**src/rtl/message_frame_serializer_pkg.sv**
```systemverilog
// Shared types and sizing helpers for the message frame serializer.
// Optional preamble support is selected with the PREAMBLE_EN macro.
package message_pkg;

   // Frame state encoding.
   typedef enum logic [1:0] {
      StIdle = 2'b00,
      StData = 2'b01,
      StPre  = 2'b10
   } state_e;

   // Number of symbols carried by one message.
   function automatic int unsigned calc_nsym(input int unsigned msg_w,
                                             input int unsigned sym_bits);
      return msg_w / sym_bits;
   endfunction

   function automatic int unsigned max_u(input int unsigned a, input int unsigned b);
      return (a > b) ? a : b;
   endfunction

   // Counter width for a modulo-n count; never below one bit.
   function automatic int unsigned cnt_width(input int unsigned n);
      return (n < 2) ? 1 : $clog2(n);
   endfunction

endpackage

```
**src/rtl/message_frame_serializer_if.sv**
```systemverilog
// Message-in / symbol-out bus of the frame serializer.
// master: the message source and symbol consumer; slave: the serializer.
interface message_frame_serializer_if #(
   parameter int unsigned MSG_W    = 16,
   parameter int unsigned SYM_BITS = 2
);
   logic                send;
   logic [MSG_W-1:0]    msg_in;
   logic                ready;
   logic                busy;
   logic [SYM_BITS-1:0] sym_out;
   logic                sym_valid;
   logic                sym_start;
   logic                done;

   modport master (
      output send, msg_in,
      input  ready, busy, sym_out, sym_valid, sym_start, done
   );

   modport slave (
      input  send, msg_in,
      output ready, busy, sym_out, sym_valid, sym_start, done
   );
endinterface

```
**src/rtl/mod_n_counter.sv**
```systemverilog
// Modulo-N counter with synchronous init, count enable and wrap flag (co).
// init has priority over en; co is high on an enabled cycle at count N-1.
module mod_n_counter
   import message_pkg::*;
#(
   parameter int unsigned N = 10,
   parameter int unsigned W = cnt_width(N)
) (
   input  logic         clk,
   input  logic         reset,
   input  logic         init,
   input  logic         en,
   output logic [W-1:0] count,
   output logic         co
);
   logic [W-1:0] count_q, count_d;

   assign co    = en && (count_q == W'(N - 1));
   assign count = count_q;

   // Next count: clear on init, otherwise advance and wrap when enabled.
   always_comb begin
      count_d = count_q;
      if (init) begin
         count_d = '0;
      end else if (en) begin
         count_d = co ? '0 : count_q + W'(1);
      end
   end

   // Count register.
   always_ff @(posedge clk or posedge reset) begin
      if (reset) begin
         count_q <= '0;
      end else begin
         count_q <= count_d;
      end
   end
endmodule

```
**src/rtl/message_frame_serializer.sv**
```systemverilog
// Message-to-symbol serializer: accepts a message on send/ready and emits it
// MSB-first as SYM_BITS-wide symbols, each held SAMPLES_PER_SYM cycles.
// Define PREAMBLE_EN to prefix each frame with PRE_LEN alternating symbols.
module message_frame_serializer
   import message_pkg::*;
#(
   parameter int unsigned MSG_W           = 16,
   parameter int unsigned SYM_BITS        = 2,
   parameter int unsigned SAMPLES_PER_SYM = 10,
   parameter int unsigned PRE_LEN         = 4
) (
   input  logic                         clk,
   input  logic                         reset,
   message_frame_serializer_if.slave    bus
);
   localparam int unsigned NSYM    = calc_nsym(MSG_W, SYM_BITS);
   localparam int unsigned SYM_MOD = max_u(NSYM, PRE_LEN);
   localparam int unsigned SW      = cnt_width(SAMPLES_PER_SYM);
   localparam int unsigned YW      = cnt_width(SYM_MOD);

`ifdef PREAMBLE_EN
   localparam state_e StStart = StPre;
`else
   localparam state_e StStart = StData;
`endif

   state_e           state_q, state_d;
   logic [MSG_W-1:0] shreg_q, shreg_d;
   logic [SW-1:0]    sample_cnt;
   logic [YW-1:0]    sym_cnt;
   logic             sample_co, sym_co;
   logic             active, is_data, is_pre;
   logic             accept, last_data, pre_last, sym_init;
   logic             unused_sym_co;

   assign active    = (state_q != StIdle);
   assign is_data   = (state_q == StData);
   assign is_pre    = (state_q == StPre);
   assign last_data = is_data && sample_co && (sym_cnt == YW'(NSYM - 1));
   assign pre_last  = is_pre && sample_co && (sym_cnt == YW'(PRE_LEN - 1));
   assign accept    = bus.send && bus.ready;
   // Symbol count restarts at every phase boundary, so it is 0 whenever idle.
   assign sym_init  = accept || pre_last || last_data;
   // Phase ends are decoded from sym_cnt directly; the full-range wrap is redundant.
   assign unused_sym_co = sym_co;

   mod_n_counter #(
      .N (SAMPLES_PER_SYM),
      .W (SW)
   ) u_sample_cnt (
      .clk   (clk),
      .reset (reset),
      .init  (accept),
      .en    (active),
      .count (sample_cnt),
      .co    (sample_co)
   );

   mod_n_counter #(
      .N (SYM_MOD),
      .W (YW)
   ) u_sym_cnt (
      .clk   (clk),
      .reset (reset),
      .init  (sym_init),
      .en    (sample_co),
      .count (sym_cnt),
      .co    (sym_co)
   );

   // Frame state sequencing; a send on the final sample restarts with no gap.
   always_comb begin
      state_d = state_q;
      unique case (state_q)
         StIdle: if (accept) state_d = StStart;
`ifdef PREAMBLE_EN
         StPre:  if (pre_last) state_d = StData;
`endif
         StData: if (last_data) state_d = accept ? StStart : StIdle;
         default: state_d = StIdle;
      endcase
   end

   // Shift register: load on accept, shift one symbol at each DATA symbol end.
   always_comb begin
      shreg_d = shreg_q;
      if (accept) begin
         shreg_d = bus.msg_in;
      end else if (is_data && sample_co) begin
         shreg_d = {shreg_q[MSG_W-SYM_BITS-1:0], {SYM_BITS{1'b0}}};
      end
   end

   // State and datapath registers.
   always_ff @(posedge clk or posedge reset) begin
      if (reset) begin
         state_q <= StIdle;
         shreg_q <= '0;
      end else begin
         state_q <= state_d;
         shreg_q <= shreg_d;
      end
   end

   // Output decode; preamble symbols alternate all-ones / all-zeros.
   always_comb begin
      bus.sym_out = '0;
      if (is_data) begin
         bus.sym_out = shreg_q[MSG_W-1 -: SYM_BITS];
      end
`ifdef PREAMBLE_EN
      else if (is_pre) begin
         bus.sym_out = sym_cnt[0] ? '0 : '1;
      end
`endif
      bus.ready     = !active || last_data;
      bus.busy      = active;
      bus.sym_valid = active;
      bus.sym_start = active && (sample_cnt == '0);
      bus.done      = last_data;
   end
endmodule

```
**src/flat_wrapper.sv**
```systemverilog
// flat-port wrapper written by rule: the top's interface ports become plain ports
module message_frame_serializer_flat import message_pkg::*;
#(
   parameter int unsigned MSG_W           = 16,
   parameter int unsigned SYM_BITS        = 2,
   parameter int unsigned SAMPLES_PER_SYM = 10,
   parameter int unsigned PRE_LEN         = 4
)
  (clk, reset, bus_send, bus_msg_in, bus_ready, bus_busy, bus_sym_out, bus_sym_valid, bus_sym_start, bus_done);
  message_frame_serializer_if #(.MSG_W(MSG_W), .SYM_BITS(SYM_BITS)) bus_i ();
  input  logic clk;
  input  logic reset;
  input wire logic [$bits(bus_i.send)-1:0] bus_send;
  input wire logic [$bits(bus_i.msg_in)-1:0] bus_msg_in;
  output wire logic [$bits(bus_i.ready)-1:0] bus_ready;
  output wire logic [$bits(bus_i.busy)-1:0] bus_busy;
  output wire logic [$bits(bus_i.sym_out)-1:0] bus_sym_out;
  output wire logic [$bits(bus_i.sym_valid)-1:0] bus_sym_valid;
  output wire logic [$bits(bus_i.sym_start)-1:0] bus_sym_start;
  output wire logic [$bits(bus_i.done)-1:0] bus_done;
  assign bus_i.send = bus_send;
  assign bus_i.msg_in = bus_msg_in;
  assign bus_ready = bus_i.ready;
  assign bus_busy = bus_i.busy;
  assign bus_sym_out = bus_i.sym_out;
  assign bus_sym_valid = bus_i.sym_valid;
  assign bus_sym_start = bus_i.sym_start;
  assign bus_done = bus_i.done;
  message_frame_serializer #(.MSG_W(MSG_W), .SYM_BITS(SYM_BITS), .SAMPLES_PER_SYM(SAMPLES_PER_SYM), .PRE_LEN(PRE_LEN)) u_core (.clk(clk), .reset(reset), .bus(bus_i));
endmodule
```
**config.mk**
```make
export PLATFORM = asap7
export DESIGN_NAME = message_frame_serializer_flat
export DESIGN_NICKNAME = d
export VERILOG_FILES = /design/src/rtl/message_frame_serializer_pkg.sv /design/src/rtl/message_frame_serializer_if.sv /design/src/rtl/mod_n_counter.sv /design/src/rtl/message_frame_serializer.sv /design/src/flat_wrapper.sv
export SDC_FILE = /design/constraint.sdc
export NUM_CORES = 1
export LEC_CHECK = 0
export BUFFER_PORTS_ARGS = -buffer_cell BUFx4_ASAP7_75t_R
export CORE_MARGIN = 2
export CORE_UTILIZATION = 35
export CORNER = WC
export DETAILED_ROUTE_END_ITERATION = 12
export HOLD_SLACK_MARGIN = 10.0
export PLACE_DENSITY = 0.51
export SLEW_MARGIN = 20
export SYNTH_ARGS = -nofsm -noshare
export SYNTH_HDL_FRONTEND = slang
export SYNTH_SLANG_ARGS = --single-unit
```
**constraint.sdc**
```tcl
# times in ps, capacitances in fF
create_clock -name clk -period 493 [get_ports clk]
set_input_delay 98.6 -clock clk [delete_from_list [all_inputs] [get_ports clk]]
set_output_delay 98.6 -clock clk [all_outputs]
set_load 1 [all_outputs]
```
==> flow_metrics.py, run 1 <==
metrics = {
    "timing": {
        "clock.fmax_mhz": 2130,
        "setup_tns_ps": 0,
        "skew_ps": 7.56,
        "final.period_utilization_pct": 95.0,
        "worst_pin_slew_ps": 161,
        "setup_viol": 0,
        "slew_headroom_pct": 49.7,
        "slew_violations": 0,
        "hold_violations": 0,
        "rsz0062_at_grt": "no",
        "period_minus_slack_ps": 468,
    },
    "cts": {
        "cts_tree": "done",
        "clockRootBuffer": "BUFx2",
        "hold_buffers": 0,
        "cts_sinks": 24,
        "cts.htree.levels": 1,
        "numCtsBuffers": 3,
        "clock_path_buffers": 2,
        "clk_latency_ps": 72,
        "clkTransAtPathRegs_ps": 65,
    },
    "layout": {
        "regArea_sq_um": 9.10,
        "area_growth_pct": 15.1,
        "fillers": 340,
        "diodes": 0,
        "final_cells": 257,
        "multi_input_comb_area_sq_um": 10.4,
        "final_nets": 220,
        "drive_gt1_share_pct": 35.7,
    },
    "route": {
        "drc": 0,
        "viasPerCell": 6.12,
        "dr.pass1.iters": 2,
        "wl_um": 447,
        "vias": 1573,
        "wl_per_cell_um": 1.74,
        "drt.antenna.violating_nets": 0,
        "drt_iter0_drc": 61,
    },
    "floorplanning": {
        "dieHeight_um": 12.1,
        "initial_core_util_pct": 36.5,
        "io_pins": 26,
        "core_sq_um": 63.0,
        "rows": 29,
        "dieArea_sq_um": 147,
        "die-width_um": 12.1,
    },
    "global_route": {
        "grt_pass1_wl_um": 713,
        "grtUsageTotal_pct": 3.68,
        "overflow": 0,
        "grt_pass1_vias": 1403,
        "grt_max_degree": 25,
    },
    "worst_setup_path": {
        "cp.required_ps": 394,
        "cpLargestDelayFamily": "flip-flops",
        "cp-end-kind": "output port",
        "cp_max_fo": 9,
        "path_buf_inv": 3,
        "critPathKind": "flop to output port",
        "path_cells": "BUFx2 -> OR4x1 -> INVx1 -> BUFx4",
        "critPathLaunchType": "flop",
        "slowest_stage": "DFFASRHQNx1",
        "crit_path_max_incr_delay_ps": 124,
        "arrival_ps": 370,
    },
    "place": {
        "place_inst": 250,
        "dpl.hpwl_um": 325,
        "place_congestion": 0.515,
        "portBuffers": 25,
    },
    "run": {
        "drv_cap": 0,
    },
    "logic_synthesis": {
        "synth-seq-cells": 24,
        "synth-main-ff-cell": "DFFASRHQNx1",
        "synthArstFlopShare_pct": 100,
        "avgSynthCellArea_sq_um": 0.141,
        "syn_inst": 163,
        "yosys_warnings": 1,
        "yosysUniqueCellTypes": 26,
        "syn_area_sq_um": 23.0,
        "synth-seq-area-share_pct": 39.6,
    },
    "power_and_ir_drop": {
        "p_switching_mw": 0.0651,
        "combPwrFrac_pct": 43.3,
        "pwr-share-seq_pct": 47.1,
        "swShare_pct": 34.1,
        "p_clk_share_pct": 9.6,
        "total_power_mw": 0.191,
        "powerDensity_nw_per_um2": 7210,
        "intPower_mw": 0.125,
        "leakagePower_nw": 247,
        "worst_ir_drop_vdd_uv": 1340,
    },
    "run_status": {
        "status": "finished, final reports clean",
    },
    "min_path": {
        "hp-class": "input port to flop",
    },
}
## final cells by class
class	count	area share [%]
well taps	58	6.39
clock buffers	3	0.826
tie cells	24	3.97
flip-flops and latches	24	34.4
inverters	10	1.76
repair buffers	38	13.6
multi-input cells	100	39.1
## cell usage in the layout (no fill, tap or decap)
cell,synthesis,routed
NAND2x1,32,32
XOR2x2,1,1
AND3x1,4,4
BUFx2,8,14
NAND2x2,1,1
DFFASRHQNx1,24,24
AO31x2,1,1
AOI21x1,1,1
BUFx3,8,1
BUFx4,0,25
OA211x2,14,14
AND4x1,1,1
TIEHIx1,1,24
XNOR2x2,1,1
NOR2x1,4,4
OAI21x1,2,2
OR4x1,18,18
INVx1,8,8
INVx2,2,2
OR2x2,2,2
OR5x1,1,1
OA31x2,3,3
AO32x1,2,2
AO21x1,4,4
AND2x2,5,5
BUFx6f,12,1
OR3x1,3,3
## worst paths after layout
check | start | endpoint | slack (ps) | cells after the start
setup / recovery | u_core.state_q[0] | bus_done | 25 | 4
hold / removal | bus_msg_in[0] | u_core.shreg_q[0] | 60 | 2
setup reg to reg | u_core.u_sym_cnt.count[1] | u_core.shreg_q[4] | 41 | 5
hold reg to reg | u_core.shreg_q[1] | u_core.shreg_q[1] | 105 | 2
max in group asynchronous | reset | u_core.u_sample_cnt.count[2] | 359 | 3
min in group asynchronous | reset | u_core.shreg_q[0] | 88 | 3
## power groups by stage
stage | combinational, mW | sequential (mW) | clock (mW)
floorplan | 0.102 | 0.0886 | 0
global placement | 0.0801 | 0.0918 | 0
detailed placement | 0.0810 | 0.0919 | 0
CTS | 0.0830 | 0.0899 | 0.0187
global route | 0.0872 | 0.0911 | 0.0201
finish | 0.0827 | 0.0899 | 0.0183
## what timing repair did
item                                    4_1_cts  5_1_grt
endpoints found under the setup margin        2        0
setup buffers                                 4        0
gates resized for setup                       0        0
## registers in the layout, indices dropped and copies added, names as in the netlist
register                   flops
u_core.shreg_q                16
u_core.state_q                 1
u_core.u_sample_cnt.count      4
u_core.u_sym_cnt.count         3
## cells by family after synthesis
| group | after synthesis | share of synthesized area, % |
|---|---|---|
| XOR/XNOR | 2 | 1.40 |
| flip-flops | 24 | 39.6 |
| buffers and inverters | 38 | 15.2 |
| AO/OA/AOI/OAI | 27 | 15.0 |
| AND/OR/NAND/NOR | 71 | 28.6 |
| other | 1 | 0.190 |
## cells in the mapped netlist (2+ instances only)
master / count / area share (%)
BUFx3: 8 / 3.0
INVx2: 2 / 0.51
OA31x2: 3 / 2.9
NAND2x1: 32 / 12
BUFx2: 8 / 2.5
AND3x1: 4 / 1.5
OR3x1: 3 / 1.1
DFFASRHQNx1: 24 / 40
AND2x2: 5 / 1.9
OA211x2: 14 / 7.1
AO21x1: 4 / 1.5
AO32x1: 2 / 1.0
BUFx6f: 12 / 7.6
NOR2x1: 4 / 1.5
OR2x2: 2 / 0.76
INVx1: 8 / 1.5
OR4x1: 18 / 8.0
OAI21x1: 2 / 1.0
## stage by stage
stage          util [%]  setup WS [ps]  instance area (sq um)  hold slack, ps
2_1_floorplan         -           78.7                   24.0             102
3_3_place_gp       41.2           52.6                   25.9             106
3_5_place_dp       41.2           45.9                   25.9             107
4_1_cts            42.0           23.1                   26.5            59.4
5_1_grt            42.0           3.45                   26.5            54.9
6_report           42.0           24.5                   26.5            59.7
## routing by layer
metal,track usage [%],wire length (um)
M5,1.41,19
M6,0,0
M4,1.32,33
M3,6.36,200
M2,8.96,193
M7,0,0
No activity file was read; power rests on OpenSTA's default activity.
==> run 2: changes to the inputs <==
==> constraint.sdc (replaced) <==
# times in ps, capacitances in fF
create_clock -name clk -period 493 [get_ports clk]
set_input_delay 24.65 -clock clk [delete_from_list [all_inputs] [get_ports clk]]
set_output_delay 24.65 -clock clk [all_outputs]
set_load 1 [all_outputs]
==> run 2 against run 1 <==
Via count is 0.76% higher. First-iteration DRC count is 34% lower. Fmax is 1.9% higher. Worst setup slack better by 8.8 ps. Clock skew hardly changed. Cell count is 1.9% higher. Combinational power hardly changed. Count of clock-buffer cells in the layout is 1 higher. Critical path depth stayed put. Largest cell class unchanged. Largest power group unchanged.
==> flow_metrics.py, run 2 (synthesized netlist as in run 1, its figures left out) <==
metrics = {
    "floorplanning": {
        "core_sq_um": 63.0,
        "dieArea_sq_um": 147,
        "rows": 29,
        "die-width_um": 12.1,
        "initial_core_util_pct": 36.5,
        "io_pins": 26,
        "dieHeight_um": 12.1,
    },
    "route": {
        "drt.antenna.violating_nets": 0,
        "route.m3.wl_um": 219,
        "drt_iter0_drc": 40,
        "wl_per_cell_um": 1.77,
        "viasPerCell": 6.05,
        "drt-m2-wl_um": 195,
        "dr.pass1.iters": 4,
        "wl_m4_um": 35,
        "wl_um": 465,
        "drc": 0,
        "vias": 1585,
    },
    "timing": {
        "setup_tns_ps": 0,
        "period_minus_slack_ps": 460,
        "final.period_utilization_pct": 93.2,
        "skew_ps": 7.57,
        "hold_violations": 0,
        "setup_viol": 0,
        "slew_headroom_pct": 36.6,
        "worst_pin_slew_ps": 203,
        "clock.fmax_mhz": 2180,
        "rsz0062_at_grt": "no",
        "slew_violations": 0,
    },
    "worst_setup_path": {
        "critPathLaunchType": "flop",
        "cp.required_ps": 542,
        "cp-end-kind": "flop",
        "arrival_ps": 509,
        "cp_max_fo": 17,
        "critPathKind": "flop to flop",
    },
    "power_and_ir_drop": {
        "powerDensity_nw_per_um2": 7320,
        "leakagePower_nw": 253,
        "swShare_pct": 33.5,
        "intPower_mw": 0.131,
        "p_clk_share_pct": 12.1,
        "p_switching_mw": 0.0662,
        "combPwrFrac_pct": 42.0,
        "worst_ir_drop_vdd_uv": 1220,
        "pwr-share-seq_pct": 45.9,
    },
    "global_route": {
        "overflow": 0,
        "grt_pass1_wl_um": 726,
        "grtUsageTotal_pct": 3.74,
        "grt_pass1_vias": 1462,
        "grt_max_degree": 31,
    },
    "cts": {
        "post-cts-setup-buffers": 0,
        "clock_path_buffers": 2,
        "cts_sinks": 24,
        "clk_latency_ps": 73,
        "clockRootBuffer": "BUFx2",
        "cts_tree": "done",
        "numCtsBuffers": 3,
        "clkTransAtPathRegs_ps": 63,
        "cts.htree.levels": 1,
    },
    "place": {
        "portBuffers": 25,
        "postPlaceCellArea_sq_um": 25.7,
        "dpl.hpwl_um": 335,
        "place_inst": 247,
        "place_congestion": 0.523,
    },
    "layout": {
        "regMostFlops": "u_core.shreg_q",
        "area_growth_pct": 17.4,
        "final_nets": 224,
        "final_cells": 262,
        "diodes": 0,
        "layout_commonest_cell": "NAND2x1",
        "finalInstanceArea_sq_um": 27.0,
        "final_cell_mix": "NAND2x1, BUFx4, DFFASRHQNx1, TIEHIx1, OR4x1",
        "drive_gt1_share_pct": 37.3,
        "postLayoutCoreUtil_pct": 42.9,
        "largest_reg_flops": 16,
    },
    "run": {
        "drv_cap": 0,
    },
    "run_status": {
        "status": "finished, final reports clean",
    },
    "min_path": {
        "hp-class": "input port to flop",
    },
}
==> run 2: what timing repair did <==
action                                 4_1_cts  5_1_grt
resized for setup                            0        0
hold buffers                                 6        3
endpoints found under the hold margin        6        6
==> run 2: power by group through the flow <==
stage	combinational (mW)	sequential, mW	clock (mW)
5_1_grt	0.0866	0.0921	0.0259
4_1_cts	0.0823	0.0909	0.0247
3_3_place_gp	0.0793	0.0920	0
2_1_floorplan	0.102	0.0886	0
3_5_place_dp	0.0805	0.0921	0
6_report	0.0830	0.0908	0.0240
==> run 2: metrics by stage <==
stage	hold slack, ps	worst slack, ps	power [mW]
after CTS	14.0	37.3	0.198
final	23.8	33.4	0.198
after floorplan	39.6	78.7	0.190
after detailed placement	78.6	42.9	0.173
after global routing	20.6	16.0	0.205
after global placement	77.9	49.8	0.171
==> run 2: layout make-up <==
class | count | area (sq um)
inverters | 10 | 0.467
repair buffers | 42 | 3.95
fillers | 338 | 36.0
tie cells | 24 | 1.05
clock buffers | 4 | 0.394
well taps | 58 | 1.69
flip-flops and latches | 24 | 9.10
multi-input cells | 100 | 10.4
==> run 2: worst max-delay path, stage by stage (launching register included) <==
cell and delay (ps):
DFFASRHQNx1 129, OR4x1 73, OA31x2 73, NOR2x1 88
OA211x2 70
==> run 2: routing by layer <==
metal	vias to the layer above	global-route usage, %	share of wire, %
M7	-	0	0
M6	0	0	0
M5	0	1.07	2.8
M4	13	1.18	7.5
M3	84	7.08	47
M2	884	8.82	42
M1	604	-	-
==> run 2: final timing paths <==
kind / startpoint / to / slack [ps] / cells after the start
min in group asynchronous: reset / u_core.shreg_q[1] / 47 / 5
worst max register to register: u_core.u_sample_cnt.count[3] / u_core.shreg_q[3] / 33 / 4
max in group asynchronous: reset / u_core.state_q[0] / 357 / 6
worst min register to register: u_core.u_sym_cnt.count[1] / u_core.u_sym_cnt.count[1] / 108 / 2
worst max-delay path: u_core.u_sample_cnt.count[3] / u_core.shreg_q[3] / 33 / 4
worst min-delay path: bus_send / u_core.u_sym_cnt.count[1] / 24 / 4
==> run 3: changes to the inputs <==
- ABC_AREA: unset -> 1
- PLACE_DENSITY: 0.51 -> 0.54
==> run 3 against run 2 <==
Core utilization up 4.7 points. Die area up 0.76%. Critical path type unchanged. Sequential power up 8.3%. Register-to-register slack better by 25 ps. Synthesized cell count down 4.3%.
==> flow_metrics.py, run 3 <==
metrics = {
    "route": {
        "viasPerCell": 5.33,
        "drt.antenna.violating_nets": 0,
        "drc": 0,
        "route.m3.wl_um": 216,
        "dr.pass1.iters": 2,
        "wl_per_cell_um": 1.51,
        "vias": 1547,
        "drt_iter0_drc": 16,
        "wl_um": 439,
        "wl_m4_um": 29,
        "drt-m2-wl_um": 171,
    },
    "worst_setup_path": {
        "cp_max_fo": 20,
        "arrival_ps": 483,
        "rr_endpoint": "u_core.shreg_q[10]",
        "worstRegToRegCells": 6,
        "timing.rr.start": "u_core.state_q[0]",
        "critPathLaunchType": "flop",
        "cp-end-kind": "flop",
        "reg2reg_slack_ps": 59,
        "cp.required_ps": 541,
        "cp-startpoint": "u_core.state_q[0]",
        "cp-endpoint": "u_core.shreg_q[10]",
        "critPathKind": "flop to flop",
    },
    "logic_synthesis": {
        "synth-seq-area-share_pct": 39.1,
        "avgSynthCellArea_sq_um": 0.149,
        "ys_top_cells_by_count": "NOR2x1, DFFASRHQNx1, AOI21x1",
        "syn_area_sq_um": 23.3,
        "yosys_warnings": 1,
        "synth.area.top_cells": "DFFASRHQNx1, NOR2x1, AOI21x1",
        "yosysTopAreaCellShare_pct": 39.1,
        "yosys.area.top_type": "DFFASRHQNx1",
        "synth-seq-cells": 24,
        "synthArstFlopShare_pct": 100,
        "yosysMostFrequentCell": "NOR2x1",
        "synth-main-ff-cell": "DFFASRHQNx1",
        "syn_inst": 156,
        "yosysUniqueCellTypes": 27,
    },
    "layout": {
        "regMostFlops": "u_core.shreg_q",
        "drive_gt1_share_pct": 36.6,
        "fillers": 350,
        "final_cells": 290,
        "area_growth_pct": 28.8,
        "layout_commonest_cell": "BUFx2",
        "finalInstanceArea_sq_um": 30.0,
        "diodes": 0,
        "final_cell_mix": "BUFx2, NOR2x1, BUFx4",
        "final_nets": 253,
        "largest_reg_flops": 16,
        "postLayoutCoreUtil_pct": 47.6,
    },
    "timing": {
        "setup_viol": 0,
        "holdWs_ps": 8.48,
        "worst_pin_slew_ps": 218,
        "final.setup.worst_slack_ps": 58.7,
        "setup_tns_ps": 0,
        "hold_violations": 0,
        "slew_headroom_pct": 31.9,
        "skew_ps": 6.48,
        "rsz0062_at_grt": "no",
        "final.period_utilization_pct": 88.1,
        "period_minus_slack_ps": 434,
        "slew_violations": 0,
        "clock.fmax_mhz": 2300,
    },
    "floorplanning": {
        "die-width_um": 12.2,
        "core_sq_um": 63.0,
        "initial_core_util_pct": 36.9,
        "dieArea_sq_um": 148,
        "dieHeight_um": 12.2,
        "rows": 29,
        "io_pins": 26,
    },
    "place": {
        "place_inst": 261,
        "place_congestion": 0.542,
        "postPlaceCellArea_sq_um": 27.8,
        "pre_cts_slack_ps": 66.4,
        "dpl.hpwl_um": 338,
        "portBuffers": 25,
    },
    "cts": {
        "cts_resized": 0,
        "cts.htree.levels": 1,
        "clk_latency_ps": 72,
        "cts_tree": "done",
        "clockRootBuffer": "BUFx2",
        "clock_path_buffers": 2,
        "cts_sinks": 24,
        "numCtsBuffers": 3,
        "clkTransAtPathRegs_ps": 63,
    },
    "power_and_ir_drop": {
        "powerDensity_nw_per_um2": 7680,
        "leakagePower_nw": 289,
        "worst_ir_drop_vdd_uv": 1420,
        "total_power_mw": 0.230,
    },
    "run": {
        "drv_cap": 0,
    },
    "global_route": {
        "grtUsageTotal_pct": 3.66,
        "overflow": 0,
        "grt_pass1_wl_um": 718,
        "grt_max_degree": 21,
        "grt_pass1_vias": 1550,
    },
    "run_status": {
        "status": "finished, final reports clean",
    },
    "min_path": {
        "hp-class": "input port to async pin",
    },
}
run 3: kinds of logic (layout without fill, tap and decap cells):
family                 Yosys count  count (layout)  share of synthesized area, %
other                            1              24                         0.188
XOR/XNOR                         2               2                          1.38
AO/OA/AOI/OAI                   31              31                          15.0
AND/OR/NAND/NOR                 78              78                          36.7
buffers and inverters           20              73                          7.59
flip-flops                      24              24                          39.1
run 3: critical path, stage by stage (launching register included):
cell,delay [ps]
DFFASRHQNx1,124
AND2x2,57
INVx1,37
NAND2x2,91
BUFx2,60
NAND2x1,20
NAND2x2,17
run 3: worst min path at each step:
stage,startpoint,endpoint,cells after the start,slack (ps)
floorplan,bus_msg_in[1],u_core.shreg_q[1],1,35
global placement,bus_msg_in[0],u_core.shreg_q[0],2,72
detailed placement,bus_msg_in[1],u_core.shreg_q[1],2,72
CTS,bus_msg_in[8],u_core.shreg_q[8],4,10
global route,bus_msg_in[7],u_core.shreg_q[7],4,10
finish,reset,u_core.shreg_q[14],2,8
run 3: area by class of cell:
cell class,count,area [sq um],share of cell area (%)
multi-input cells,111,12.3,41.2
flip-flops and latches,24,9.10,30.4
repair buffers,59,5.03,16.8
well taps,58,1.69,5.64
tie cells,24,1.05,3.50
inverters,11,0.525,1.75
clock buffers,3,0.219,0.730
run 3: timing repair:
action	in CTS	in global routing
setup buffers	0	3
setup endpoints to repair	0	1
hold endpoints to repair	16	4
hold buffers	19	4
run 3: report_power, final:
part,total [mW],switching (mW),leakage (nW),internal [mW]
sequential,0.0983,0.0224,57.3,0.0758
clock,0.0185,0.0135,2.83,0.00496
combinational,0.113,0.0565,229,0.0566
total,0.230,0.0925,289,0.137
run 3: per-layer routing:
layer | global-route usage, % | share of wire, % | vias to the layer above
M6 | 0 | 0 | 0
M4 | 1.23 | 6.6 | 16
M2 | 8.17 | 39 | 850
M3 | 7.01 | 49 | 51
M1 | - | - | 630
M7 | 0 | 0 | -
M5 | 1.48 | 4.8 | 0
